===== config.mk =====
export PLATFORM = asap7
export DESIGN_NAME = reu_ram_arbiter
export DESIGN_NICKNAME = d
export VERILOG_FILES = /design/src/rtl/reu_ram_arbiter.sv
export SDC_FILE = /design/constraint.sdc
export NUM_CORES = 1
export LEC_CHECK = 0
export BUFFER_PORTS_ARGS = -buffer_cell BUFx2_ASAP7_75t_R
export CAP_MARGIN = 10
export CELL_PAD_IN_SITES_DETAIL_PLACEMENT = 1
export CELL_PAD_IN_SITES_GLOBAL_PLACEMENT = 2
export CORE_MARGIN = 1
export CORE_UTILIZATION = 29
export CORNER = BC
export CTS_BUF_LIST = BUFx8_ASAP7_75t_R
export CTS_CLUSTER_DIAMETER = 25
export DETAILED_ROUTE_END_ITERATION = 16
export PLACE_DENSITY = 0.9
export SKIP_CTS_REPAIR_TIMING = 1
export SYNTH_ARGS = -nofsm -noshare
export SYNTH_HDL_FRONTEND = slang
export SYNTH_SLANG_ARGS = --single-unit

===== constraint.sdc =====
# times in ps, capacitances in fF
create_clock -name clk -period 146 [get_ports clk]
set_input_delay 7.3 -clock clk [delete_from_list [all_inputs] [get_ports clk]]
set_output_delay 7.3 -clock clk [all_outputs]
set_load 3 [all_outputs]

===== src/rtl/reu_ram_arbiter.sv =====
// Round-robin arbiter sharing one toggle-handshake expansion-RAM port between
// the DMA engine (port 0) and the host/loader (port 1), one transaction in flight.
module reu_ram_arbiter #(
    parameter int ram_a_bits = 17
) (
    input  logic                  clk,
    input  logic                  reset,
    input  logic [ram_a_bits-1:0] c0_a,
    input  logic [7:0]            c0_d,
    input  logic                  c0_we,
    input  logic                  c0_req,
    output logic [7:0]            c0_q,
    output logic                  c0_ack,
    input  logic [ram_a_bits-1:0] c1_a,
    input  logic [7:0]            c1_d,
    input  logic                  c1_we,
    input  logic                  c1_req,
    output logic [7:0]            c1_q,
    output logic                  c1_ack,
    output logic [ram_a_bits-1:0] ram_a,
    output logic [7:0]            ram_d,
    output logic                  ram_we,
    output logic                  ram_req,
    input  logic [7:0]            ram_q,
    input  logic                  ram_ack,
    output logic                  grant,
    output logic                  busy
);

    typedef enum logic {IDLE, WAIT} state_t;

    state_t state;
    logic   last;
    logic   p0;
    logic   p1;
    logic   sel;

    // Only meaningful when at least one port is pending; ties go to the port
    // that did not own the previous transaction.
    function automatic logic pick(input logic pend0, input logic pend1, input logic prev);
        if (pend0 && pend1)
            return ~prev;
        return ~pend0;
    endfunction

    always_comb begin
        p0  = c0_req ^ c0_ack;
        p1  = c1_req ^ c1_ack;
        sel = pick(p0, p1, last);
    end

    always_ff @(posedge clk or posedge reset) begin
        if (reset) begin
            state   <= IDLE;
            last    <= 1'b1;
            ram_a   <= '0;
            ram_d   <= '0;
            ram_we  <= 1'b0;
            ram_req <= 1'b0;
            c0_ack  <= 1'b0;
            c1_ack  <= 1'b0;
            c0_q    <= '0;
            c1_q    <= '0;
            grant   <= 1'b0;
            busy    <= 1'b0;
        end else begin
            case (state)
                IDLE: begin
                    if (p0 || p1) begin
                        if (sel) begin
                            ram_a  <= c1_a;
                            ram_d  <= c1_d;
                            ram_we <= c1_we;
                        end else begin
                            ram_a  <= c0_a;
                            ram_d  <= c0_d;
                            ram_we <= c0_we;
                        end
                        ram_req <= ~ram_req;
                        grant   <= sel;
                        busy    <= 1'b1;
                        state   <= WAIT;
                    end
                end
                WAIT: begin
                    // q is returned for writes as well as reads
                    if (ram_ack == ram_req) begin
                        if (grant) begin
                            c1_q   <= ram_q;
                            c1_ack <= ~c1_ack;
                        end else begin
                            c0_q   <= ram_q;
                            c0_ack <= ~c0_ack;
                        end
                        last  <= grant;
                        busy  <= 1'b0;
                        state <= IDLE;
                    end
                end
            endcase
        end
    end

endmodule


==> results of run 1 <==
synthesized netlist by cell type:
cell         count  share of area [%]
BUFx6f           8                3.2
AO21x2           1               0.28
OA21x2          20                5.6
BUFx12f          1               0.72
XNOR2x2          2               0.88
TIEHIx1          1               0.12
OR3x1            2               0.48
XOR2x1           1               0.48
NAND2x1         17                4.1
XOR2x2           1               0.44
AOI21x1          1               0.32
AO21x1          28                6.7
NOR2x1           1               0.24
XNOR2x1          4                1.9
AND2x2          26                6.2
BUFx2            4               0.80
INVx1           50                6.0
BUFx3            2               0.48
OA22x2          26                 10
DFFASRHQNx1     49                 51
placed cells by master, fill, tap and decap left out:
cell type	instances
BUFx2	183
INVx1	51
DFFASRHQNx1	49
TIEHIx1	49
AO21x1	27
OA22x2	26
AND2x2	24
OA21x2	20
BUFx6f	16
NAND2x2	12
BUFx3	12
NAND2x1	5
BUFx8	5
XNOR2x1	4
XNOR2x2	2
AO21x2	2
AND2x4	2
XOR2x1	1
XOR2x2	1
OR3x1	1
OR3x2	1
NOR2x1	1
AOI21x1	1
INVx5	1
INVx3	1
BUFx4f	1
registers in the layout, indices dropped and copies added, names as in the netlist:
signal / count
busy: 1
c0_ack: 1
c0_q: 8
c1_ack: 1
c1_q: 8
grant: 1
last: 1
ram_a: 17
ram_d: 8
ram_req: 1
ram_we: 1
state: 1
kinds of logic (layout without fill, tap and decap cells):
| group | after synthesis | count (layout) | synth area share (%) |
|---|---|---|---|
| AO/OA/AOI/OAI | 76 | 76 | 23.24 |
| other | 1 | 49 | 0.1196 |
| buffers and inverters | 65 | 270 | 11.16 |
| XOR/XNOR | 8 | 8 | 3.707 |
| AND/OR/NAND/NOR | 46 | 46 | 11.00 |
| flip-flops | 49 | 49 | 50.78 |
metal layers:
| layer | vias to the layer above | GRT usage [%] |
|---|---|---|
| M1 | 1220 | - |
| M2 | 1699 | 14.38 |
| M5 | 0 | 2.401 |
| M4 | 57 | 3.238 |
| M3 | 201 | 11.11 |
| M6 | 0 | 0 |
| M7 | - | 0 |
metrics by stage:
step	total power [W]	setup slack, ps
2_1_floorplan	0.002821	-20.05
3_3_place_gp	0.003297	-12.73
3_5_place_dp	0.003320	-16.34
4_1_cts	0.003667	-19.56
5_1_grt	0.004034	-23.72
6_report	0.003882	-18.63
layout make-up:
type | instances | area (sq um) | share of cell area [%]
flip-flops and latches | 49 | 18.57 | 32.05
repair buffers | 212 | 16.84 | 29.06
multi-input cells | 130 | 14.73 | 25.41
well taps | 82 | 2.391 | 4.126
inverters | 50 | 2.187 | 3.774
tie cells | 49 | 2.143 | 3.698
clock buffers | 5 | 0.8748 | 1.509
clock inverters | 3 | 0.2187 | 0.3774
how the worst min path moves through the flow:
| stage | from | end | slack (ps) | cells after the start |
|---|---|---|---|---|
| finish | reset | grant$_DFFE_PP0P_ | -0.1 | 4 |
| floorplan | ram_q[0] | c1_q[0]$_DFFE_PP0P_ | 12 | 1 |
| CTS | reset | grant$_DFFE_PP0P_ | -24 | 2 |
| global placement | reset | grant$_DFFE_PP0P_ | 17 | 2 |
| global route | reset | grant$_DFFE_PP0P_ | 0.4 | 4 |
| detailed placement | reset | grant$_DFFE_PP0P_ | 17 | 2 |
power by group through the flow:
stage	Combinational [W]	Clock, W	Sequential (W)
global route	0.00256	0.000365	0.00110
CTS	0.00224	0.000352	0.00107
floorplan	0.00175	0	0.00107
global placement	0.00222	0	0.00108
detailed placement	0.00224	0	0.00108
finish	0.00245	0.000344	0.00109
worst register-to-register path: stages, from the launching register on:
cell	delay [ps]
DFFASRHQNx1	55
XOR2x1	26
OA21x2	26
BUFx6f	19
AO21x1	18
OA22x2	19
==> impl_metrics.yaml, run 1 <==
run_status:
  status: "finished with violations"
  violations: "negative hold slack, negative setup slack"
sta:
  period_share_pct: 112.8
  max_freq_mhz: 6074
  worstMarginPinSlew_ps: 41.24
  slew_violations: 0
  period_needed_ps: 164.6
  setup_tns_ps: -777.1
  finalSetupViolations: 49
  relSlewSlack_pct: 87.11
  holdWs_ps: -0.1468
  finClkSkew_ps: 1.751
  rsz0062_at_grt: "yes"
  postLayoutSetupSlackWorst_ps: -18.63
  finalHoldViolCount: 1
power_and_ir_drop:
  total_leakage_power_nw: 30.52
  clkPwrFrac_pct: 8.8
  p_int_w: 0.002427
  ir_worst_vdd_v: 0.02637
  power_switching_w: 0.001455
  sw_frac_of_total_pct: 37.49
  p_per_area_mw_per_mm2: 66980
  comb_power_share_pct: 63.1
  p_seq_share_pct: 28.1
synth:
  avgSynthCellArea_sq_um: 0.1493
  yosysWarnings: 1
  synth_cells: 245
  ys_seq_area_share_pct: 50.78
  synth_cell_types: 20
  netlist_area_sq_um: 36.58
  ys_ff_latch: 49
placement:
  numPortBuffers: 111
  place_area_sq_um: 49.86
  gp_congestion: 0.5322
  dp_cells: 492
  hpwl_microns: 716.7
die:
  coreArea_sq_um: 123.7
  io_pins: 112
  dieHeight_microns: 13.23
  start_util_pct: 29.56
  dieArea_sq_um: 175.1
  rows: 41
  die_width_microns: 13.23
clocking:
  clk_latency_ps: 37
  clockRootBuffer: "BUFx8"
  cts-buffers-inserted: 5
  cts.path.max_buffers: 2
  clkSinkCount: 49
  cts_max_level: 2
  cts_tree: "done"
  path_clk_slew_ps: 14
worst_setup_path:
  worstPathCellList: "XOR2x1, OA21x2, BUFx6f, AO21x1, OA22x2"
  crit_type: "register to register"
  worstRegToRegCells: 5
  r2r_slack_ps: -19
  worstPathRequired_ps: 180
  critPathMaxStageDelay_ps: 55
  worst-path-stages: 5
  cp-start-kind: "register"
  crit_slowest_cell: "DFFASRHQNx1"
  critPathCaptureType: "register"
  worstPathMaxFanout: 9
  r2r-start: "c1_ack$_DFFE_PP0P_"
  crit_end: "ram_a[15]$_DFFE_PP0P_"
  crit_start: "c1_ack$_DFFE_PP0P_"
  crit_buf_inv: 1
  rr_endpoint: "ram_a[15]$_DFFE_PP0P_"
  crit_family: "compound AO/OA/AOI/OAI gates"
  cp_data_arrival_time_ps: 199
layout:
  drive_gt1_share_pct: 62.05
  area_growth_pct: 58.43
  stdcell_count: 580
  fillCellCount: 884
  antenna_cells: 0
  final_core_util_pct: 46.84
  nets: 562
  finalInstanceArea_sq_um: 57.96
drt:
  wl_per_cell_microns: 1.784
  first_iter_violations: 36
  vias_per_cell: 5.478
  drt-pass1-iter-count: 4
  wirelength_m2_microns: 385
  ant_nets: 0
  route.m3.wl_microns: 485
  drcViolationCount: 0
  routed_wl_microns: 1035
  top_layer: "M5"
  num_vias: 3177
  wl_m4_microns: 112
flow_run:
  drv_cap: 0
global_routing:
  grt_usage_pct: 6.256
  grt_pass1_vias: 2822
  grt_max_degree: 18
  grt_overflow: 0
  grt_pass1_wl_microns: 1421
hold_path:
  hp-class: "primary input to asynchronous set/reset pin"
No activity file was read; power rests on OpenSTA's default activity.
==> run 2: changes to the inputs <==
--- a/config.mk
+++ b/config.mk
@@ -12,8 +12,7 @@
 export CORE_MARGIN = 1
-export CORE_UTILIZATION = 29
+export CORE_UTILIZATION = 28
 export CORNER = BC
-export CTS_BUF_LIST = BUFx8_ASAP7_75t_R
 export CTS_CLUSTER_DIAMETER = 25
 export DETAILED_ROUTE_END_ITERATION = 16
-export PLACE_DENSITY = 0.9
+export PLACE_DENSITY = 0.88
 export SKIP_CTS_REPAIR_TIMING = 1
--- a/constraint.sdc
+++ b/constraint.sdc
@@ -4,2 +4,2 @@
 set_output_delay 7.3 -clock clk [all_outputs]
-set_load 3 [all_outputs]
+set_load 10 [all_outputs]
==> run 2 against run 1 <==
Sequential share of layout area decreased by 1.1 points. Register-to-register slack got worse by 2 ps. Final area increased by 3.5%. Critical path type unchanged. Clock power decreased by 15%. The flow finishes with violations (negative setup slack). Highest routed layer unchanged. First-iteration DRC count increased by 92%. Count of clock-buffer cells in the layout increased by 1. Die area increased by 3.0%. Sequential power about the same.
==> impl_metrics.yaml, run 2 (same netlist as run 1, synthesis figures left out) <==
worst_setup_path:
  cp-start-kind: "register"
  worstPathMaxFanout: 9
  worstRegToRegCells: 5
  critPathCaptureType: "register"
  r2r-start: "c1_ack$_DFFE_PP0P_"
  worstPathRequired_ps: 177
  r2r_slack_ps: -21
  crit_type: "register to register"
  cp_data_arrival_time_ps: 198
  rr_endpoint: "ram_a[9]$_DFFE_PP0P_"
power_and_ir_drop:
  total_leakage_power_nw: 31.99
  ir_worst_vdd_v: 0.01330
  p_int_w: 0.002396
  p_seq_share_pct: 24.4
  clkPwrFrac_pct: 6.5
  p_per_area_mw_per_mm2: 74940
  power_switching_w: 0.002101
  comb_power_share_pct: 69.1
  sw_frac_of_total_pct: 46.73
  p_total_w: 0.004497
global_routing:
  grt_usage_pct: 6.069
  grt-busiest-layer: "M2"
  grt_overflow: 0
  use_m4_pct: 2.884
  gr-usage-m2_pct: 13.50
  grt_pass1_wl_microns: 1377
  grtUsagem3_pct: 11.15
  grt_max_degree: 30
  grt_pass1_vias: 2852
die:
  rows: 42
  start_util_pct: 28.31
  dieArea_sq_um: 180.4
  die_width_microns: 13.43
  io_pins: 112
  coreArea_sq_um: 129.2
  dieHeight_microns: 13.43
flow_run:
  drv_cap: 0
placement:
  numPortBuffers: 111
  gp_congestion: 0.5508
  hpwl_microns: 705.4
  dp_cells: 493
hold_path:
  hp-class: "primary input to register"
  hold_end: "ram_a[8]$_DFFE_PP0P_"
  hold_start: "c0_a[8]"
  hold_path_depth: 4
clocking:
  clkSinkCount: 49
  clockRootBuffer: "BUFx4"
  clk_latency_ps: 45
  cts-buffers-inserted: 5
  cts_max_level: 2
  cts_tree: "done"
  cts.path.max_buffers: 2
  path_clk_slew_ps: 25
drt:
  routed_wl_microns: 1126
  num_vias: 3363
  wl_per_cell_microns: 1.852
  first_iter_violations: 69
  vias_per_cell: 5.531
  wl_m4_microns: 99
  wirelength_m2_microns: 407
  drcViolationCount: 0
  route.m3.wl_microns: 564
  drt-pass1-iter-count: 3
  ant_nets: 0
sta:
  period_share_pct: 114.4
  finClkSkew_ps: 4.548
  rsz0062_at_grt: "yes"
  max_freq_mhz: 5986
  postLayoutSetupSlackWorst_ps: -21.07
  finalHoldViolCount: 0
  finalSetupViolations: 48
  period_needed_ps: 167.1
  slew_violations: 0
  worstMarginPinSlew_ps: 48.94
  relSlewSlack_pct: 84.71
layout:
  nets: 588
  fillCellCount: 917
  stdcell_count: 608
  regMostFlops: "ram_a"
  drive_gt1_share_pct: 65.27
  area_growth_pct: 64.05
  final_common_cell: "BUFx2"
  largest_reg_flops: 17
  antenna_cells: 0
  layout_common_cells: "BUFx2 (196), DFFASRHQNx1 (49), TIEHIx1 (49)"
run_status:
  violations: "negative setup slack"
  status: "finished with violations"
[run 2: power groups by stage]
| stage | logic (W) | registers (W) | clock network [W] |
|---|---|---|---|
| 2_1_floorplan | 0.00238 | 0.00107 | 0 |
| 3_3_place_gp | 0.00280 | 0.00108 | 0 |
| 3_5_place_dp | 0.00282 | 0.00108 | 0 |
| 4_1_cts | 0.00283 | 0.00107 | 0.000301 |
| 5_1_grt | 0.00321 | 0.00111 | 0.000316 |
| 6_report | 0.00311 | 0.00110 | 0.000293 |
[run 2: cell type report]
| type | instances | area (sq um) | area share, % |
|---|---|---|---|
| Clock buffer | 6 | 0.6853 | 1.142 |
| Multi-Input combinational cell | 130 | 14.89 | 24.81 |
| Inverter | 50 | 2.274 | 3.790 |
| Clock inverter | 2 | 0.1604 | 0.2672 |
| Timing Repair Buffer | 238 | 18.84 | 31.39 |
| Tie cell | 49 | 2.143 | 3.571 |
| Tap cell | 84 | 2.449 | 4.082 |
| Sequential cell | 49 | 18.57 | 30.95 |
[run 2: worst max path at each step]
stage / from / end / slack, ps
final: c1_ack$_DFFE_PP0P_ / ram_a[9]$_DFFE_PP0P_ / -21
after global routing: c1_ack$_DFFE_PP0P_ / ram_a[10]$_DFFE_PP0P_ / -24
after CTS: c1_ack$_DFFE_PP0P_ / ram_a[9]$_DFFE_PP0P_ / -19
after detailed placement: c0_ack$_DFFE_PP0P_ / ram_a[10]$_DFFE_PP0P_ / -15
after global placement: c1_ack$_DFFE_PP0P_ / ram_a[9]$_DFFE_PP0P_ / -14
after floorplan: ram_req$_DFFE_PP0P_ / c1_q[0]$_DFFE_PP0P_ / -20
[run 2: worst max-delay path, cell delays in order (launching register included)]
cell and delay (ps):
DFFASRHQNx1 56, XOR2x1 22, OA21x2 22, BUFx3 19, AO21x1 15, OA22x2 16
[run 2: through the flow]
step	worst slack (ps)	util [%]	hold slack, ps	setup TNS [ps]	instance area [sq um]
after floorplan	-20.05	-	12.18	-448.3	39.10
after global placement	-14.02	38.45	25.06	-459.7	49.67
after CTS	-19.36	39.10	-25.00	-692.0	50.52
after global routing	-24.26	46.45	-0.1438	-942.3	60.01
final	-21.07	46.45	1.526	-808.4	60.01
after detailed placement	-14.80	38.45	25.20	-505.7	49.67
[run 2: routing by layer]
layer,share of wire [%],up-vias
M5,4.9,0
M6,0,0
M4,8.8,58
M2,36,1844
M1,-,1272
M3,50,189
M7,0,-
==> run 3: changes to the inputs <==
==> constraint.sdc (replaced) <==
# times in ps, capacitances in fF
create_clock -name clk -period 146 [get_ports clk]
set_input_delay 14.6 -clock clk [delete_from_list [all_inputs] [get_ports clk]]
set_output_delay 14.6 -clock clk [all_outputs]
set_load 10 [all_outputs]
==> run 3 against run 2 <==
The run still ends with negative setup slack unresolved. Clock skew shrank 1.3 ps. Via count shrank 3.2%. Die area is the same. Critical endpoint unchanged. Largest cell class is now flip-flops and latches. Largest power group unchanged.
==> impl_metrics.yaml, run 3 (same netlist as run 1, synthesis figures left out) <==
clocking:
  clk_latency_ps: 44
  cts_tree: "done"
  clockRootBuffer: "BUFx4"
  cts-buffers-inserted: 5
  cts.path.max_buffers: 2
  path_clk_slew_ps: 22
  clkSinkCount: 49
  cts_max_level: 2
global_routing:
  grt_pass1_wl_microns: 1416
  grt_overflow: 0
  grt_pass1_vias: 2912
  grt_usage_pct: 6.253
  grt_max_degree: 24
layout:
  layout_common_cells: "BUFx2 (171), DFFASRHQNx1 (49), TIEHIx1 (49)"
  regMostFlops: "ram_a"
  nets: 573
  antenna_cells: 0
  largest_reg_flops: 17
  fillCellCount: 876
  drive_gt1_share_pct: 63.78
  area_growth_pct: 61.34
  stdcell_count: 592
  final_common_cell: "BUFx2"
drt:
  drcViolationCount: 0
  first_iter_violations: 68
  vias_per_cell: 5.497
  wl_per_cell_microns: 1.843
  ant_nets: 0
  num_vias: 3254
  routed_wl_microns: 1091
  drt-pass1-iter-count: 3
placement:
  gp_congestion: 0.5430
  hpwl_microns: 730.1
  numPortBuffers: 111
  dp_cells: 494
sta:
  finalSetupViolations: 50
  period_needed_ps: 168.2
  holdWs_ps: 5.574
  relSlewSlack_pct: 82.44
  slew_violations: 0
  max_freq_mhz: 5944
  finalHoldViolCount: 0
  finClkSkew_ps: 3.208
  period_share_pct: 115.2
  rsz0062_at_grt: "yes"
  worstMarginPinSlew_ps: 56.18
  postLayoutSetupSlackWorst_ps: -22.23
power_and_ir_drop:
  ir_worst_vdd_v: 0.01374
  p_per_area_mw_per_mm2: 76880
  total_leakage_power_nw: 31.66
worst_setup_path:
  r2r_slack_ps: -22
  worstRegToRegCells: 5
  crit_type: "register to register"
  worstPathRequired_ps: 176
  cp-start-kind: "register"
  critPathCaptureType: "register"
  worstPathMaxFanout: 23
  cp_data_arrival_time_ps: 199
die:
  coreArea_sq_um: 129.2
  io_pins: 112
  dieHeight_microns: 13.43
  dieArea_sq_um: 180.4
  start_util_pct: 28.31
  rows: 42
  die_width_microns: 13.43
hold_path:
  hp-class: "primary input to register"
  hold_path_depth: 4
flow_run:
  drv_cap: 0
run_status:
  violations: "negative setup slack"
  status: "finished with violations"
[run 3: path summary, 6_finish.rpt]
kind | startpoint | end
max | c1_ack$_DFFE_PP0P_ | ram_a[9]$_DFFE_PP0P_
min | ram_ack | state$_DFF_PP0_
max reg2reg | c1_ack$_DFFE_PP0P_ | ram_a[9]$_DFFE_PP0P_
min reg2reg | ram_a[1]$_DFFE_PP0P_ | ram_a[1]$_DFFE_PP0P_
max in group asynchronous | reset | last$_DFFE_PP1P_
min in group asynchronous | reset | state$_DFF_PP0_
[run 3: cell type report]
class / instances / area, sq um / area share (%)
well taps: 84 / 2.449 / 4.150
flip-flops and latches: 49 / 18.57 / 31.47
clock buffers: 6 / 0.7436 / 1.260
inverters: 50 / 2.245 / 3.804
repair buffers: 223 / 17.92 / 30.36
tie cells: 49 / 2.143 / 3.631
clock inverters: 1 / 0.07290 / 0.1235
multi-input cells: 130 / 14.87 / 25.20
[run 3: layer usage]
layer  GRT usage [%]  up-vias  share of wire [%]  routed length, microns
M1                 -     1239                  -                       -
M2             14.11     1761                 37                     400
M3             11.66      197                 49                     534
M4             2.707       57                8.8                      96
M5             2.343        0                5.4                      59
M6                 0        0                  0                       0
M7                 0        -                  0                       0
[run 3: worst max-delay path, cell delays in order (launching register included)]
cell and delay [ps]:
DFFASRHQNx1 56, XOR2x1 22, AO21x1 20, BUFx6f 20, AO21x1 15, OA22x2 16
[run 3: metrics by stage]
step                      power [W]  area, sq um  worst slack, ps  utilization [%]  TNS, ps
after floorplan            0.003455        39.10           -20.05                -   -448.3
after global placement     0.003882        49.70           -13.55            38.47   -445.2
after detailed placement   0.003910        49.70           -17.14            38.47   -557.8
after CTS                  0.004199        50.52           -21.24            39.10   -729.1
after global routing       0.004679        59.02           -26.73            45.68    -1038
final                      0.004538        59.02           -22.23            45.68   -823.4
[run 3: where the power goes]
part | internal [W] | switching (W) | leakage, nW
registers | 0.000927 | 0.000137 | 5.99
clock network | 0.000133 | 0.000166 | 0.658
logic | 0.00139 | 0.00179 | 25.0
total | 0.00245 | 0.00209 | 31.7
